`src/rtl/bit_word_generator_if.sv`:
```
// Command and word handshakes of the bit word generator.
// master is the generator side; slave is the command source and word consumer.
interface bit_word_generator_if #(
  parameter int unsigned DATA_W = 8,
  parameter int unsigned CNT_W  = $clog2(DATA_W)
);
  logic              cmd_valid;
  logic              cmd_ready;
  logic [CNT_W-1:0]  cmd_count;
  logic              cmd_polarity;
  logic              valid_out;
  logic [DATA_W-1:0] data_out;
  logic              ready_out;

  modport master (
    input  cmd_valid, cmd_count, cmd_polarity, ready_out,
    output cmd_ready, valid_out, data_out
  );

  modport slave (
    output cmd_valid, cmd_count, cmd_polarity, ready_out,
    input  cmd_ready, valid_out, data_out
  );
endinterface

```
`src/rtl/bit_word_generator.sv`:
```
// Builds a word whose bit 0 is P and whose low N upper bits also equal P, one bit per clock,
// then offers it on a valid/ready output.
module bit_word_generator #(
  parameter int unsigned DATA_W = 8,
  parameter int unsigned CNT_W  = $clog2(DATA_W)
) (
  input  logic                  clk,
  input  logic                  reset,
  bit_word_generator_if.master  bus,
  output logic [7:0]            words_sent,
  output logic [1:0]            state_out
);

  typedef enum logic [1:0] {
    StIdle  = 2'd0,
    StBuild = 2'd1,
    StSend  = 2'd2
  } state_e;

  localparam logic [CNT_W-1:0] LastIdx = CNT_W'(DATA_W - 1);

  state_e            state_q, state_d;
  logic [CNT_W-1:0]  cnt_q, cnt_d;
  logic              pol_q, pol_d;
  logic [DATA_W-1:0] build_q, build_d;
  logic [CNT_W-1:0]  idx_q, idx_d;
  logic [DATA_W-1:0] data_q, data_d;
  logic              valid_q, valid_d;
  logic [7:0]        words_q, words_d;

  always_ff @(posedge clk or negedge reset) begin
    if (!reset) begin
      state_q <= StIdle;
      cnt_q   <= '0;
      pol_q   <= 1'b0;
      build_q <= '0;
      idx_q   <= '0;
      data_q  <= '0;
      valid_q <= 1'b0;
      words_q <= '0;
    end else begin
      state_q <= state_d;
      cnt_q   <= cnt_d;
      pol_q   <= pol_d;
      build_q <= build_d;
      idx_q   <= idx_d;
      data_q  <= data_d;
      valid_q <= valid_d;
      words_q <= words_d;
    end
  end

  always_comb begin
    state_d = state_q;
    cnt_d   = cnt_q;
    pol_d   = pol_q;
    build_d = build_q;
    idx_d   = idx_q;
    data_d  = data_q;
    valid_d = valid_q;
    words_d = words_q;

    case (state_q)
      StIdle: begin
        if (bus.cmd_valid) begin
          cnt_d      = bus.cmd_count;
          pol_d      = bus.cmd_polarity;
          build_d    = '0;
          build_d[0] = bus.cmd_polarity;
          idx_d      = CNT_W'(1);
          state_d    = StBuild;
        end
      end
      StBuild: begin
        build_d[idx_q] = (idx_q <= cnt_q) ? pol_q : ~pol_q;
        idx_d          = idx_q + CNT_W'(1);
        // Publish the word on the same edge that writes its top bit.
        if (idx_q == LastIdx) begin
          data_d  = build_d;
          valid_d = 1'b1;
          state_d = StSend;
        end
      end
      StSend: begin
        if (bus.ready_out) begin
          valid_d = 1'b0;
          data_d  = '0;
          words_d = words_q + 8'd1;
          state_d = StIdle;
        end
      end
      default: begin
        valid_d = 1'b0;
        data_d  = '0;
        state_d = StIdle;
      end
    endcase
  end

  assign bus.cmd_ready = (state_q == StIdle);
  assign bus.valid_out = valid_q;
  assign bus.data_out  = data_q;
  assign words_sent    = words_q;
  assign state_out     = state_q;

endmodule
```
`src/flat_wrapper.sv`:
```
// flat-port wrapper written by rule: the top's interface ports become plain ports
module bit_word_generator_flat 
#(
  parameter int unsigned DATA_W = 8,
  parameter int unsigned CNT_W  = $clog2(DATA_W)
)
  (clk, reset, words_sent, state_out, bus_cmd_valid, bus_cmd_count, bus_cmd_polarity, bus_ready_out, bus_cmd_ready, bus_valid_out, bus_data_out);
  bit_word_generator_if #(.DATA_W(DATA_W), .CNT_W(CNT_W)) bus_i ();
  input  logic clk;
  input  logic reset;
  output logic [7:0] words_sent;
  output logic [1:0] state_out;
  input wire logic [$bits(bus_i.cmd_valid)-1:0] bus_cmd_valid;
  input wire logic [$bits(bus_i.cmd_count)-1:0] bus_cmd_count;
  input wire logic [$bits(bus_i.cmd_polarity)-1:0] bus_cmd_polarity;
  input wire logic [$bits(bus_i.ready_out)-1:0] bus_ready_out;
  output wire logic [$bits(bus_i.cmd_ready)-1:0] bus_cmd_ready;
  output wire logic [$bits(bus_i.valid_out)-1:0] bus_valid_out;
  output wire logic [$bits(bus_i.data_out)-1:0] bus_data_out;
  assign bus_i.cmd_valid = bus_cmd_valid;
  assign bus_i.cmd_count = bus_cmd_count;
  assign bus_i.cmd_polarity = bus_cmd_polarity;
  assign bus_i.ready_out = bus_ready_out;
  assign bus_cmd_ready = bus_i.cmd_ready;
  assign bus_valid_out = bus_i.valid_out;
  assign bus_data_out = bus_i.data_out;
  bit_word_generator #(.DATA_W(DATA_W), .CNT_W(CNT_W)) u_core (.clk(clk), .reset(reset), .bus(bus_i), .words_sent(words_sent), .state_out(state_out));
endmodule
```
`config.mk`:
```
export PLATFORM = ihp-sg13g2
export DESIGN_NAME = bit_word_generator_flat
export DESIGN_NICKNAME = d
export VERILOG_FILES = /design/src/rtl/bit_word_generator_if.sv /design/src/rtl/bit_word_generator.sv /design/src/flat_wrapper.sv
export SDC_FILE = /design/constraint.sdc
export NUM_CORES = 1
export LEC_CHECK = 0
export ABC_AREA = 1
export BUFFER_PORTS_ARGS = -buffer_cell sg13g2_buf_4
export CORE_MARGIN = 25
export CORE_UTILIZATION = 55
export DETAILED_ROUTE_END_ITERATION = 12
export PLACE_DENSITY = 0.8
export SLEW_MARGIN = 20
export SYNTH_ARGS = -nofsm -noshare
export SYNTH_HDL_FRONTEND = slang
export SYNTH_SLANG_ARGS = --single-unit
```
`constraint.sdc`:
```
create_clock -name clk -period 1.3 [get_ports clk]
set_clock_uncertainty 0.2 [all_clocks]
set_input_delay 0.26 -clock clk [delete_from_list [all_inputs] [get_ports clk]]
set_output_delay 0.26 -clock clk [all_outputs]
set_load 0.02 [all_outputs]
```
* Word-level counts from Yosys, hierarchy flattened
Cells that the tools add are included.
** Storage, ports and cells
- Register bits after elaboration :: 34
- Bits of input ports :: 8
- Output and inout port bits :: 20
- Logic and storage cells :: 47
** Cells by class
- $add $sub $neg :: 2
- $lt $le $gt $ge :: 3
- Eq/ne operators :: 6
- Muxes and demuxes :: 18
- Bitwise operators :: 2
- Reductions and logical operators :: 8
** Operator list (count)
- 8-bit 2-to-1 mux :: 3
- 8-bit case mux with 3 select lines :: 1
- 8-bit case mux with 2 select lines :: 1
- 8-bit by 1-bit adder with 8-bit output (second input constant) :: 1
- 8-bit bitwise mux :: 1
- 2-bit 2-to-1 mux :: 3
- 2-bit case mux with 3 select lines :: 1
- 3-bit case mux with 2 select lines :: 1
- 2-bit AND reduction :: 3
- 3-bit AND reduction :: 2
- 3-bit by 4-bit less-than comparator with 1-bit output (second input constant) :: 1
- 1-bit 2-to-1 mux :: 4
- 2-bit inequality test (second input constant) :: 2
- 3-bit by 1-bit adder with 3-bit output (second input constant) :: 1
- 1-bit demux with 3-bit select :: 1
- 3-bit equality test (second input constant) :: 1
- 3-bit by 1-bit greater-or-equal comparator with 1-bit output (second input constant) :: 1
- 3-bit <= comparator :: 1
- 3-bit 2-to-1 mux :: 1
- 1-bit case mux with 3 select lines :: 1
- 2-bit by 1-bit equality test with 1-bit output (second input constant) :: 1
- 2-bit equality test (second input constant) :: 1
- 2-bit logical NOT :: 1
- 2-bit by 1-bit inequality test with 1-bit output (second input constant) :: 1
- 3 further kinds :: 4

* Longest topological paths before layout
Gate-level depths: netlist of run 1.
- Depth in word-level cells :: 7
- Mapped depth :: 10
- Mapped depth without buffers :: 10

* Worst setup path after synthesis of run 1
Ideal clock, no wire load.
- Path kind :: register to register
- Start point :: register u_core.state_q[1] (netlist: u_core.state_out[1])
- End point :: register u_core.words_q[7] (netlist: u_core.words_sent[7])
- Arrival :: 937 ps
- Data required time :: 980 ps
- Setup slack :: 43 ps
- Cell stages (with the launch flop) :: 10
- Period minus slack after synthesis :: 1257 ps
- Cell sequence :: dfrbpq_1 > nand3_1 > nor2_2 > nand2_2 > nor2b_2 > nand2_2 > nor2b_2 > nand2_2 > nand2_1 > nand2_1
** On the way
- Cells in the longest elaborated chain, start to end :: 2
** RTL lines
- start: declaration :: line bit_word_generator.sv:22 : state_e state_q, state_d;
- start signal: assignment :: line bit_word_generator.sv:33 : state_q <= StIdle;
- start signal: assignment :: line bit_word_generator.sv:42 : state_q <= state_d;
- 2-bit equality test :: line bit_word_generator.sv:63 : case (state_q)
- 2-bit AND reduction (no source line)
- end signal: assignment :: line bit_word_generator.sv:49 : words_q <= words_d;
- end: declaration :: line bit_word_generator.sv:29 : logic [7:0] words_q, words_d;
Every way passes these cells.
A chain may end at the register's enable or synchronous reset.

* Final worst setup path of run 1
- Start point :: register u_core.idx_q[1]
- End point :: register u_core.data_q[1] (netlist: u_core.bus.data_out[1])
** On the way
- Cells in the longest elaborated chain, start to end :: 7
- Elaborated cells on any way between the ends :: 13
** RTL lines
- start: declaration :: line bit_word_generator.sv:26 : logic [CNT_W-1:0] idx_q, idx_d;
- start signal: assignment :: line bit_word_generator.sv:46 : idx_q <= idx_d;
- 3-bit by 4-bit less-than comparator with 1-bit output (implied by the code) / 3-bit by 1-bit greater-or-equal comparator with 1-bit output (equally long branches) :: line bit_word_generator.sv:75 : build_d[idx_q] = (idx_q <= cnt_q) ? pol_q : ~pol_q;
- 1-bit logical AND (implied by the code) :: line bit_word_generator.sv:75
- 1-bit 2-to-1 mux :: line bit_word_generator.sv:75
- 1-bit demux with 3-bit select :: line bit_word_generator.sv:75
- 8-bit bitwise mux :: line bit_word_generator.sv:75
- 8-bit 2-to-1 mux :: line bit_word_generator.sv:78 : if (idx_q == LastIdx) begin
- 8-bit case mux with 3 select lines :: line bit_word_generator.sv:63
- end signal: assignment :: line bit_word_generator.sv:47 : data_q <= data_d;
- end: declaration :: line bit_word_generator.sv:27 : logic [DATA_W-1:0] data_q, data_d;
Several ways; a longest one is shown, not always the timed one. The select of a mux whose other input is x is not followed.

==> impl_metrics.csv, run 1 <==
group,metric,value,unit
floorplanning,die_area,0.0148,mm2
timing,worst_slew_pin_slew,0.209,ns
timing,finalMaxSlewViolations,0,
drt,wl_per_cell,22.4,um
global_routing,overflow,0,
pwr,swShare,31.4,%
placement,dp_slack,-0.0574,ns
synthesis,synth_ff_type,"dfrbpq_1",
placement,dp_hpwl,4210,um
pwr,netSwitchingPower,0.00130,W
cts,htree_levels,3,
floorplanning,die_w,122,um
setup_path,crit_arrival,1.12,ns
pwr,p_clk_share,12.5,%
global_routing,grt.total_usage,5.63,%
synthesis,syn_nets,184,
synthesis,synthCells,176,
synthesis,ys_ff_latch,33,
pwr,finalPower,0.00414,W
drt,routed_wl,5600,um
worst_hold_path,hold_class,"in2reg",
synthesis,yosys-top-cells-area,"dfrbpq_1, nand2_1, nor2_1",
global_routing,antenna_found_initial,0,
layout,utilization,75.7,%
pwr,combinationalPowerShare,37.0,%
layout,instances_no_fill,250,
pwr,power_density,1130,mW/mm2
setup_path,startpoint_type,"flop",
timing,fin_crit,1.23,ns
pwr,p_leak,102,nW
cts,cts_buffers,9,
synthesis,synth.distinct_cells,23,
setup_path,crit_path_max_fanout,8,
floorplanning,chipHeight,122,um
worst_hold_path,holdPathStages,3,
setup_path,cp-end-kind,"flop",
placement,dp.cells,222,
timing,drv_fanout,0,
timing,grt_setup_unrepaired,"yes",
timing,max-slew-margin-rel,91.7,%
cts,root_buffer,"buf_4",
placement,gp_congestion,0.478,
synthesis,netlist_area,0.00282,mm2
layout,area_delta_synth_final,29.7,%
pwr,power_frac_seq,50.5,%
setup_path,critPathKind,"reg2reg",
floorplanning,pin_count,28,
pwr,peakVddDrop,10500,uV
cts,cts_tree,"done",
layout,nNetsFinal,253,
layout,antenna_cells,0,
synthesis,synth_commonest_cells,"dfrbpq_1, inv_1, nand2_1, nor2_1, a21oi_1",
cts,clk_latency,0.22,ns
cts,clock_sinks,33,
run,drv_cap,0,
drt,wl_metal4,159,um
timing,worst_slack,0.0725,ns
timing,hold_violations,0,
timing,fin_crit_sh,94.4,%
cts,clk_pin_slew,0.04,ns
global_routing,grt_pass1_wl,8810,um
drt,viasPerCell,5.61,
setup_path,critPathRequiredTime,1.19,ns
drt,maxUsedRoutingLayer,"Metal4",
pwr,intPower,0.00284,W
synthesis,yosysTopAreaCell,"dfrbpq_1",
synthesis,netlist.area_leader.share,57.3,%
floorplanning,start_util,58.4,%
floorplanning,rows,18,
setup_path,rr_worst_depth,9,
setup_path,timing.rr.start,"u_core.idx_q[1]$_DFFE_PN0P_",
timing,clock.fmax,815,MHz
synthesis,syn_avg_cell_area,16.0,um2
placement,io_buffers,27,
synthesis,seq_area_frac_synth,57.3,%
worst_hold_path,hold_end,"u_core.cnt_q[2]$_DFFE_PN0P_",
setup_path,regToRegSetupSlack,0.07,ns
timing,setup_viol,0,
synthesis,synth_most_common_cell,"dfrbpq_1",
drt,vias,1403,
drt,drt_pass1_iterations,4,
setup_path,r2r_end,"u_core.bus.data_out[1]$_DFFE_PN0P_",
global_routing,grt_max_degree,9,
drt,route.detailed.drc,0,
layout,drive_above_1_share,27.6,%
worst_hold_path,worstHoldStart,"bus_cmd_count[2]",
drt,antenna_left,0,
global_routing,grt_pass1_vias,1389,
drt,wl_metal2,3250,um
floorplanning,coreArea,0.00483,mm2
outcome,status,"completed",
drt,dr_wl_metal3,2190,um
floorplanning,tap_cells,0,
synthesis,yosysWarnings,1,
cts,clockBufferDepth,2,
drt,drt_iter0_markers,127,
stage by stage:
step | instance area, um2 | hold WS, ns | TNS, ns
floorplan | 2820 | 0.0688 | 0
global placement | 3350 | 0.0827 | 0
finish | 3660 | 0.0270 | 0
CTS | 3530 | 0.00870 | 0
detailed placement | 3350 | 0.0875 | -0.381
global route | 3660 | 0.0136 | -0.0563
state kept, by name, indices dropped and copies added, names as in the netlist:
name	count
u_core.words_sent	8
u_core.bus.data_out	8
u_core.pol_q	1
u_core.idx_q	3
u_core.bus.valid_out	1
u_core.build_q	7
u_core.state_out	2
u_core.cnt_q	3
routing by layer:
metal | vias to the layer above | GRT usage, %
Metal5 | - | 0
Metal4 | 0 | 0.0647
Metal3 | 28 | 7.61
Metal2 | 645 | 15.8
Metal1 | 730 | -
kinds of logic (layout without fill, tap and decap cells):
family	count (synthesis)	count (layout)	share of synthesized area [%]
AND/OR/NAND/NOR	77	77	22.8
flip-flops	33	33	57.3
AO/OA/AOI/OAI	31	31	10.2
buffers and inverters	29	103	6.62
XOR/XNOR	6	6	3.09
power groups by stage:
stage | logic (W) | registers (W) | clock network [W]
detailed placement | 0.00143 | 0.00209 | 0
global placement | 0.00136 | 0.00208 | 0
global route | 0.00169 | 0.00212 | 0.000578
floorplan | 0.000721 | 0.00219 | 0
CTS | 0.00146 | 0.00208 | 0.000530
finish | 0.00153 | 0.00209 | 0.000517
repair_timing:
item	4_1_cts	5_1_grt
pin swaps	0	3
gates resized for setup	1	11
hold endpoints to repair	0	1
setup buffers	1	11
cloned	0	0
hold buffers	0	1
setup endpoints to repair	15	18
layout by cell type, fill, tap and decap left out:
| cell type | instances |
|---|---|
| dfrbpq_1 | 30 |
| nand2_1 | 17 |
| nor3_1 | 5 |
| nor2_1 | 23 |
| inv_2 | 2 |
| dfrbpq_2 | 3 |
| nor2b_2 | 2 |
| nor3_2 | 1 |
| o21ai_1 | 11 |
| inv_1 | 31 |
| inv_4 | 1 |
| nor2b_1 | 1 |
| a21oi_1 | 18 |
| nand2_2 | 13 |
| xnor2_1 | 3 |
| dlygate4sd3_1 | 1 |
| nand2b_1 | 1 |
| buf_1 | 24 |
| nand3b_1 | 1 |
| buf_4 | 38 |
| buf_2 | 6 |
| nand3_1 | 11 |
| nor2_2 | 2 |
| a21oi_2 | 1 |
| a22oi_1 | 1 |
| xor2_1 | 3 |
cell type report:
type | instances | area, um2
clock buffers | 9 | 131
clock inverters | 7 | 38.1
fillers | 200 | 1170
inverters | 27 | 156
multi-input cells | 114 | 1050
flip-flops and latches | 33 | 1620
repair buffers | 60 | 666
critical path: stages (launching register included):
cell and delay (ns):
dfrbpq_1 0.20, buf_2 0.11, nor2_1 0.06, nor2_2 0.06, nand2_2 0.06, nand2_1 0.06
nand2_2 0.12, nand3_1 0.08, nand2_2 0.07, a21oi_1 0.08
worst max-delay path by stage:
| stage | start | end | slack (ns) | cells after the start |
|---|---|---|---|---|
| CTS | u_core.idx_q[1]$_DFFE_PN0P_ | u_core.bus.data_out[1]$_DFFE_PN0P_ | 0.006 | 9 |
| global route | u_core.state_out[0]$_DFFE_PN0P_ | u_core.words_sent[3]$_DFFE_PN0P_ | -0.02 | 10 |
| detailed placement | u_core.idx_q[1]$_DFFE_PN0P_ | u_core.bus.data_out[1]$_DFFE_PN0P_ | -0.06 | 9 |
| global placement | bus_ready_out | u_core.words_sent[7]$_DFFE_PN0P_ | 0.04 | 10 |
| floorplan | u_core.state_out[1]$_DFFE_PN0P_ | u_core.words_sent[7]$_DFFE_PN0P_ | 0.04 | 9 |
| finish | u_core.idx_q[1]$_DFFE_PN0P_ | u_core.bus.data_out[1]$_DFFE_PN0P_ | 0.07 | 9 |
(Power assumes the default switching activity.)
==> run 2, diff against run 1 <==
--- a/config.mk
+++ b/config.mk
@@ -11,6 +11,7 @@
 export CORE_UTILIZATION = 55
 export DETAILED_ROUTE_END_ITERATION = 12
 export PLACE_DENSITY = 0.8
+export SETUP_SLACK_MARGIN = 0.1
 export SLEW_MARGIN = 20
 export SYNTH_ARGS = -nofsm -noshare
 export SYNTH_HDL_FRONTEND = slang
==> run 2 against run 1 <==
Utilization up 0.26 points. Critical path depth grew 1. Clock-buffer cell count unchanged. Largest power group unchanged. Highest routed layer is now Metal5.
==> impl_metrics.csv, run 2 (same netlist as run 1, synthesis figures left out) <==
group,metric,value,unit
placement,dp_hpwl,3990,um
drt,antenna_left,0,
timing,hold_violations,0,
placement,gp_congestion,0.474,
pwr,power_frac_seq,50.0,%
pwr,peakVddDrop,17000,uV
drt,wl_metal4,209,um
pwr,combinationalPowerShare,37.7,%
layout,drive_above_1_share,27.2,%
global_routing,overflow,0,
drt,vias,1386,
floorplanning,die_w,122,um
cts,clock_sinks,33,
timing,worst_slew_pin_slew,0.216,ns
layout,final_cell_mix,"buf_4, inv_1, dfrbpq_1",
global_routing,antenna_found_initial,0,
pwr,netSwitchingPower,0.00129,W
timing,grt_setup_unrepaired,"yes",
layout,instances_no_fill,250,
drt,route.detailed.drc,0,
floorplanning,tap_cells,0,
setup_path,critPathRequiredTime,1.19,ns
setup_path,critPathKind,"reg2reg",
layout,n_fill_cell,219,
setup_path,cp-end-kind,"flop",
cts,root_buffer,"buf_4",
global_routing,grt_pass1_wl,8150,um
layout,area_delta_synth_final,30.2,%
drt,drt_pass1_iterations,4,
pwr,swShare,30.8,%
setup_path,crit_path_max_fanout,5,
cts,cts_buffers,9,
drt,routed_wl,5280,um
cts,clk_latency,0.22,ns
cts,clk_pin_slew,0.04,ns
drt,dr_wl_metal3,2120,um
setup_path,crit_arrival,1.14,ns
drt,wl_per_cell,21.1,um
pwr,p_leak,96.1,nW
floorplanning,rows,18,
pwr,intPower,0.00290,W
cts,clockBufferDepth,2,
cts,cts_tree,"done",
timing,max-slew-margin-rel,91.4,%
worst_hold_path,hold_class,"in2reg",
drt,drt_iter0_markers,45,
layout,utilization,76.0,%
floorplanning,start_util,58.4,%
floorplanning,die_area,0.0148,mm2
placement,io_buffers,27,
layout,antenna_cells,0,
pwr,power_density,1140,mW/mm2
run,drv_cap,0,
cts,htree_levels,3,
floorplanning,chipHeight,122,um
layout,mostFrequentLayoutCell,"buf_4",
floorplanning,coreArea,0.00483,mm2
layout,nNetsFinal,253,
drt,wl_metal2,2930,um
timing,fin_crit_sh,95.9,%
drt,viasPerCell,5.54,
timing,drv_fanout,0,
pwr,p_clk_share,12.3,%
floorplanning,pin_count,28,
timing,finalMaxSlewViolations,0,
timing,setup_viol,0,
global_routing,grt_pass1_vias,1337,
global_routing,grt.total_usage,5.17,%
global_routing,grt_max_degree,9,
outcome,status,"completed",
setup_path,startpoint_type,"flop",
timing,setup-tns-final,0,ns
timing,fin_crit,1.25,ns
timing,clock.fmax,802,MHz
placement,dp.cells,222,
## run 2: stage by stage
stage / hold WS (ns) / power (W) / cell area (um2) / worst slack [ns]
floorplan: 0.0688 / 0.00292 / 2830 / 0.0678
global placement: 0.0838 / 0.00347 / 3360 / 0.0404
detailed placement: 0.0853 / 0.00354 / 3360 / 0.00907
CTS: 0.0107 / 0.00413 / 3580 / 0.0987
global route: 0.00344 / 0.00445 / 3670 / -0.0365
finish: 0.0143 / 0.00419 / 3670 / 0.0527
## run 2: layout make-up
type	count	area (um2)	area share, %
multi-input combinational	114	1050	28.6
clock buffer	9	131	3.56
clock inverter	7	38.1	1.04
sequential	33	1620	44.2
inverter	27	160	4.35
timing repair buffer	60	670	18.2
## run 2: timing repair
action,4_1_cts,5_1_grt
hold buffers,0,0
resized for setup,7,5
pin swaps,1,2
endpoints found under the setup margin,13,18
cloned,0,0
setup buffers,1,11
## run 2: worst max-delay path, cell delays in order, from the launching register on
cell and delay [ns]:
dfrbpq_2 0.21, inv_4 0.03, nand3_1 0.11, buf_1 0.09, buf_1 0.06, buf_1 0.06, buf_1 0.06, buf_1 0.08
nor2b_1 0.08, nor2_1 0.05, nor2_1 0.09
## run 2: per-layer routing
layer	GRT usage [%]	part of all wire (%)	vias up
Metal1	-	-	729
Metal2	13.8	55	606
Metal3	7.64	40	47
Metal4	0	4.0	4
Metal5	0	0.47	-
## run 2: power by group through the flow
stage	logic [W]	registers, W	clock network (W)
after global routing	0.00175	0.00212	0.000570
after floorplan	0.000722	0.00220	0
after CTS	0.00151	0.00210	0.000525
after global placement	0.00138	0.00209	0
final	0.00158	0.00209	0.000516
after detailed placement	0.00143	0.00211	0
## run 2: path summary, 6_finish.rpt
check	startpoint	endpoint	slack, ns	cells after the start
max	u_core.state_out[0]$_DFFE_PN0P_	u_core.words_sent[1]$_DFFE_PN0P_	0.05	10
max in group asynchronous	reset	u_core.bus.data_out[5]$_DFFE_PN0P_	0.57	2
min reg2reg	u_core.words_sent[5]$_DFFE_PN0P_	u_core.words_sent[5]$_DFFE_PN0P_	0.09	1
min in group asynchronous	reset	u_core.bus.data_out[0]$_DFFE_PN0P_	0.05	1
max reg2reg	u_core.state_out[0]$_DFFE_PN0P_	u_core.words_sent[1]$_DFFE_PN0P_	0.05	10
min	bus_cmd_count[2]	u_core.cnt_q[2]$_DFFE_PN0P_	0.01	3
==> run 3, diff against run 2 <==
--- a/config.mk
+++ b/config.mk
@@ -10,6 +10,7 @@
 export CORE_MARGIN = 25
 export CORE_UTILIZATION = 55
 export DETAILED_ROUTE_END_ITERATION = 12
+export MAX_ROUTING_LAYER = Metal4
 export PLACE_DENSITY = 0.8
 export SETUP_SLACK_MARGIN = 0.1
 export SLEW_MARGIN = 20
==> run 3 against run 2 <==
Global-route usage grew 2.0 points. Non-clock buffer count did not move. Largest power group unchanged. Die area unchanged. Via count shrank 0.43%. Critical endpoint unchanged. Sequential share of layout area stayed put.
==> impl_metrics.csv, run 3 (same netlist as run 1, synthesis figures left out) <==
group,metric,value,unit
timing,clock.fmax,803,MHz
drt,drt_pass1_iterations,4,
placement,io_buffers,27,
worst_hold_path,hold_class,"in2reg",
layout,n_fill_cell,219,
global_routing,antenna_found_initial,0,
setup_path,timing.rr.start,"u_core.state_out[0]$_DFFE_PN0P_",
timing,worst_slew_pin_slew,0.216,ns
drt,route.detailed.drc,0,
global_routing,grt_pass1_wl,8190,um
placement,dp_hpwl,3990,um
cts,cts_buffers,9,
cts,clk_latency,0.22,ns
floorplanning,coreArea,0.00483,mm2
layout,final_area,0.00367,mm2
setup_path,crit_arrival,1.13,ns
pwr,peakVddDrop,17000,uV
setup_path,rr_worst_depth,10,
cts,cts_tree,"done",
timing,worst_slack,0.0545,ns
setup_path,endpoint,"u_core.words_sent[1]$_DFFE_PN0P_",
timing,finalMaxSlewViolations,0,
setup_path,critPathKind,"reg2reg",
floorplanning,rows,18,
setup_path,critPathLaunch,"u_core.state_out[0]$_DFFE_PN0P_",
timing,fin_crit_sh,95.8,%
run,drv_cap,0,
drt,vias,1380,
layout,drive_above_1_share,27.2,%
setup_path,critPathSlowestCell,"dfrbpq_2",
global_routing,grt_max_degree,9,
placement,gp_congestion,0.581,
global_routing,grt_pass1_vias,1343,
layout,ff_latch_area,0.00162,mm2
layout,area_delta_synth_final,30.2,%
global_routing,grt.total_usage,7.20,%
cts,clk_pin_slew,0.04,ns
floorplanning,pin_count,28,
drt,drt_iter0_markers,77,
timing,setup_viol,0,
setup_path,crit_buf_inv,6,
setup_path,crit_cells,10,
setup_path,slowest_delay,0.21,ns
setup_path,startpoint_type,"flop",
timing,grt_setup_unrepaired,"yes",
drt,routed_wl,5280,um
floorplanning,tap_cells,0,
layout,antenna_cells,0,
cts,htree_levels,3,
timing,hold_violations,0,
timing,fin_crit,1.25,ns
placement,dpl_cell_area,0.00336,mm2
layout,nNetsFinal,253,
timing,drv_fanout,0,
floorplanning,start_util,58.4,%
drt,wl_per_cell,21.1,um
global_routing,overflow,0,
setup_path,regToRegSetupSlack,0.05,ns
setup_path,r2r_end,"u_core.words_sent[1]$_DFFE_PN0P_",
worst_hold_path,worstHoldStart,"bus_cmd_count[2]",
layout,final_cell_mix,"buf_4, inv_1, dfrbpq_1",
placement,dp_slack,0.00907,ns
setup_path,cpMostUsedCell,"buf_1",
layout,mostFrequentLayoutCell,"buf_4",
layout,multiInputGateArea,0.00105,mm2
setup_path,critPathRequiredTime,1.19,ns
timing,max-slew-margin-rel,91.4,%
cts,root_buffer,"buf_4",
outcome,status,"completed",
drt,viasPerCell,5.52,
layout,utilization,76.0,%
pwr,p_leak,96.1,nW
setup_path,cp-end-kind,"flop",
floorplanning,die_w,122,um
timing,setup-tns-final,0,ns
floorplanning,chipHeight,122,um
cts,clock_sinks,33,
setup_path,crit_path_max_fanout,5,
pwr,power_density,1140,mW/mm2
setup_path,path_cells,"inv_4 > nand3_1 > buf_1 > buf_1 > buf_1 > buf_1 > buf_1 > nor2b_1 > nor2_1 > nor2_1",
setup_path,critPathTopFamily,"buffers and inverters",
floorplanning,die_area,0.0148,mm2
drt,antenna_left,0,
cts,clockBufferDepth,2,
-- run 3: cell counts in the layout (fill, tap and decap cells not counted) --
Identical to the previous run, type by type.
-- run 3: worst reg2reg max path, stage by stage, from the launching register on --
cell and delay [ns]:
dfrbpq_2 0.21, inv_4 0.03, nand3_1 0.11, buf_1 0.09
buf_1 0.06, buf_1 0.06, buf_1 0.06, buf_1 0.08
nor2b_1 0.08, nor2_1 0.05, nor2_1 0.08
-- run 3: metal layers --
metal,wire length (um),track usage [%],vias to the layer above
Metal4,195,0,0
Metal5,0,-,-
Metal1,-,-,729
Metal2,2920,13.8,621
Metal3,2170,7.64,30
-- run 3: worst min path at each step --
stage / endpoint / slack, ns / depth (start not counted)
after floorplan: u_core.cnt_q[0]$_DFFE_PN0P_ / 0.07 / 2
after global placement: u_core.words_sent[3]$_DFFE_PN0P_ / 0.08 / 1
after detailed placement: u_core.words_sent[5]$_DFFE_PN0P_ / 0.09 / 1
after CTS: u_core.cnt_q[2]$_DFFE_PN0P_ / 0.01 / 3
after global routing: u_core.cnt_q[2]$_DFFE_PN0P_ / 0.003 / 3
final: u_core.cnt_q[2]$_DFFE_PN0P_ / 0.02 / 3
-- run 3: what timing repair did --
action                                 in CTS  in global routing
hold buffers                                0                  0
setup buffers                               1                 11
setup endpoints to repair                  13                 18
pin swaps                                   1                  2
gates resized for setup                     7                  5
endpoints found under the hold margin       0                  0
-- run 3: power breakdown --
part | total (W) | switching (W) | internal, W
Sequential | 0.00209 | 0.000156 | 0.00194
Combinational | 0.00158 | 0.000889 | 0.000693
Clock | 0.000517 | 0.000248 | 0.000269
-- run 3: final cells by class --
type / instances / share of cell area (%)
Clock buffer: 9 / 3.56
Sequential cell: 33 / 44.2
Multi-Input combinational cell: 114 / 28.6
Timing Repair Buffer: 60 / 18.2
Inverter: 27 / 4.35
Clock inverter: 7 / 1.04
-- run 3: through the flow --
step,cells,hold slack (ns),total power (W)
finish,250,0.0168,0.00419
global route,250,0.00344,0.00445
CTS,239,0.0107,0.00413
detailed placement,222,0.0853,0.00354
global placement,222,0.0838,0.00347
floorplan,176,0.0688,0.00292
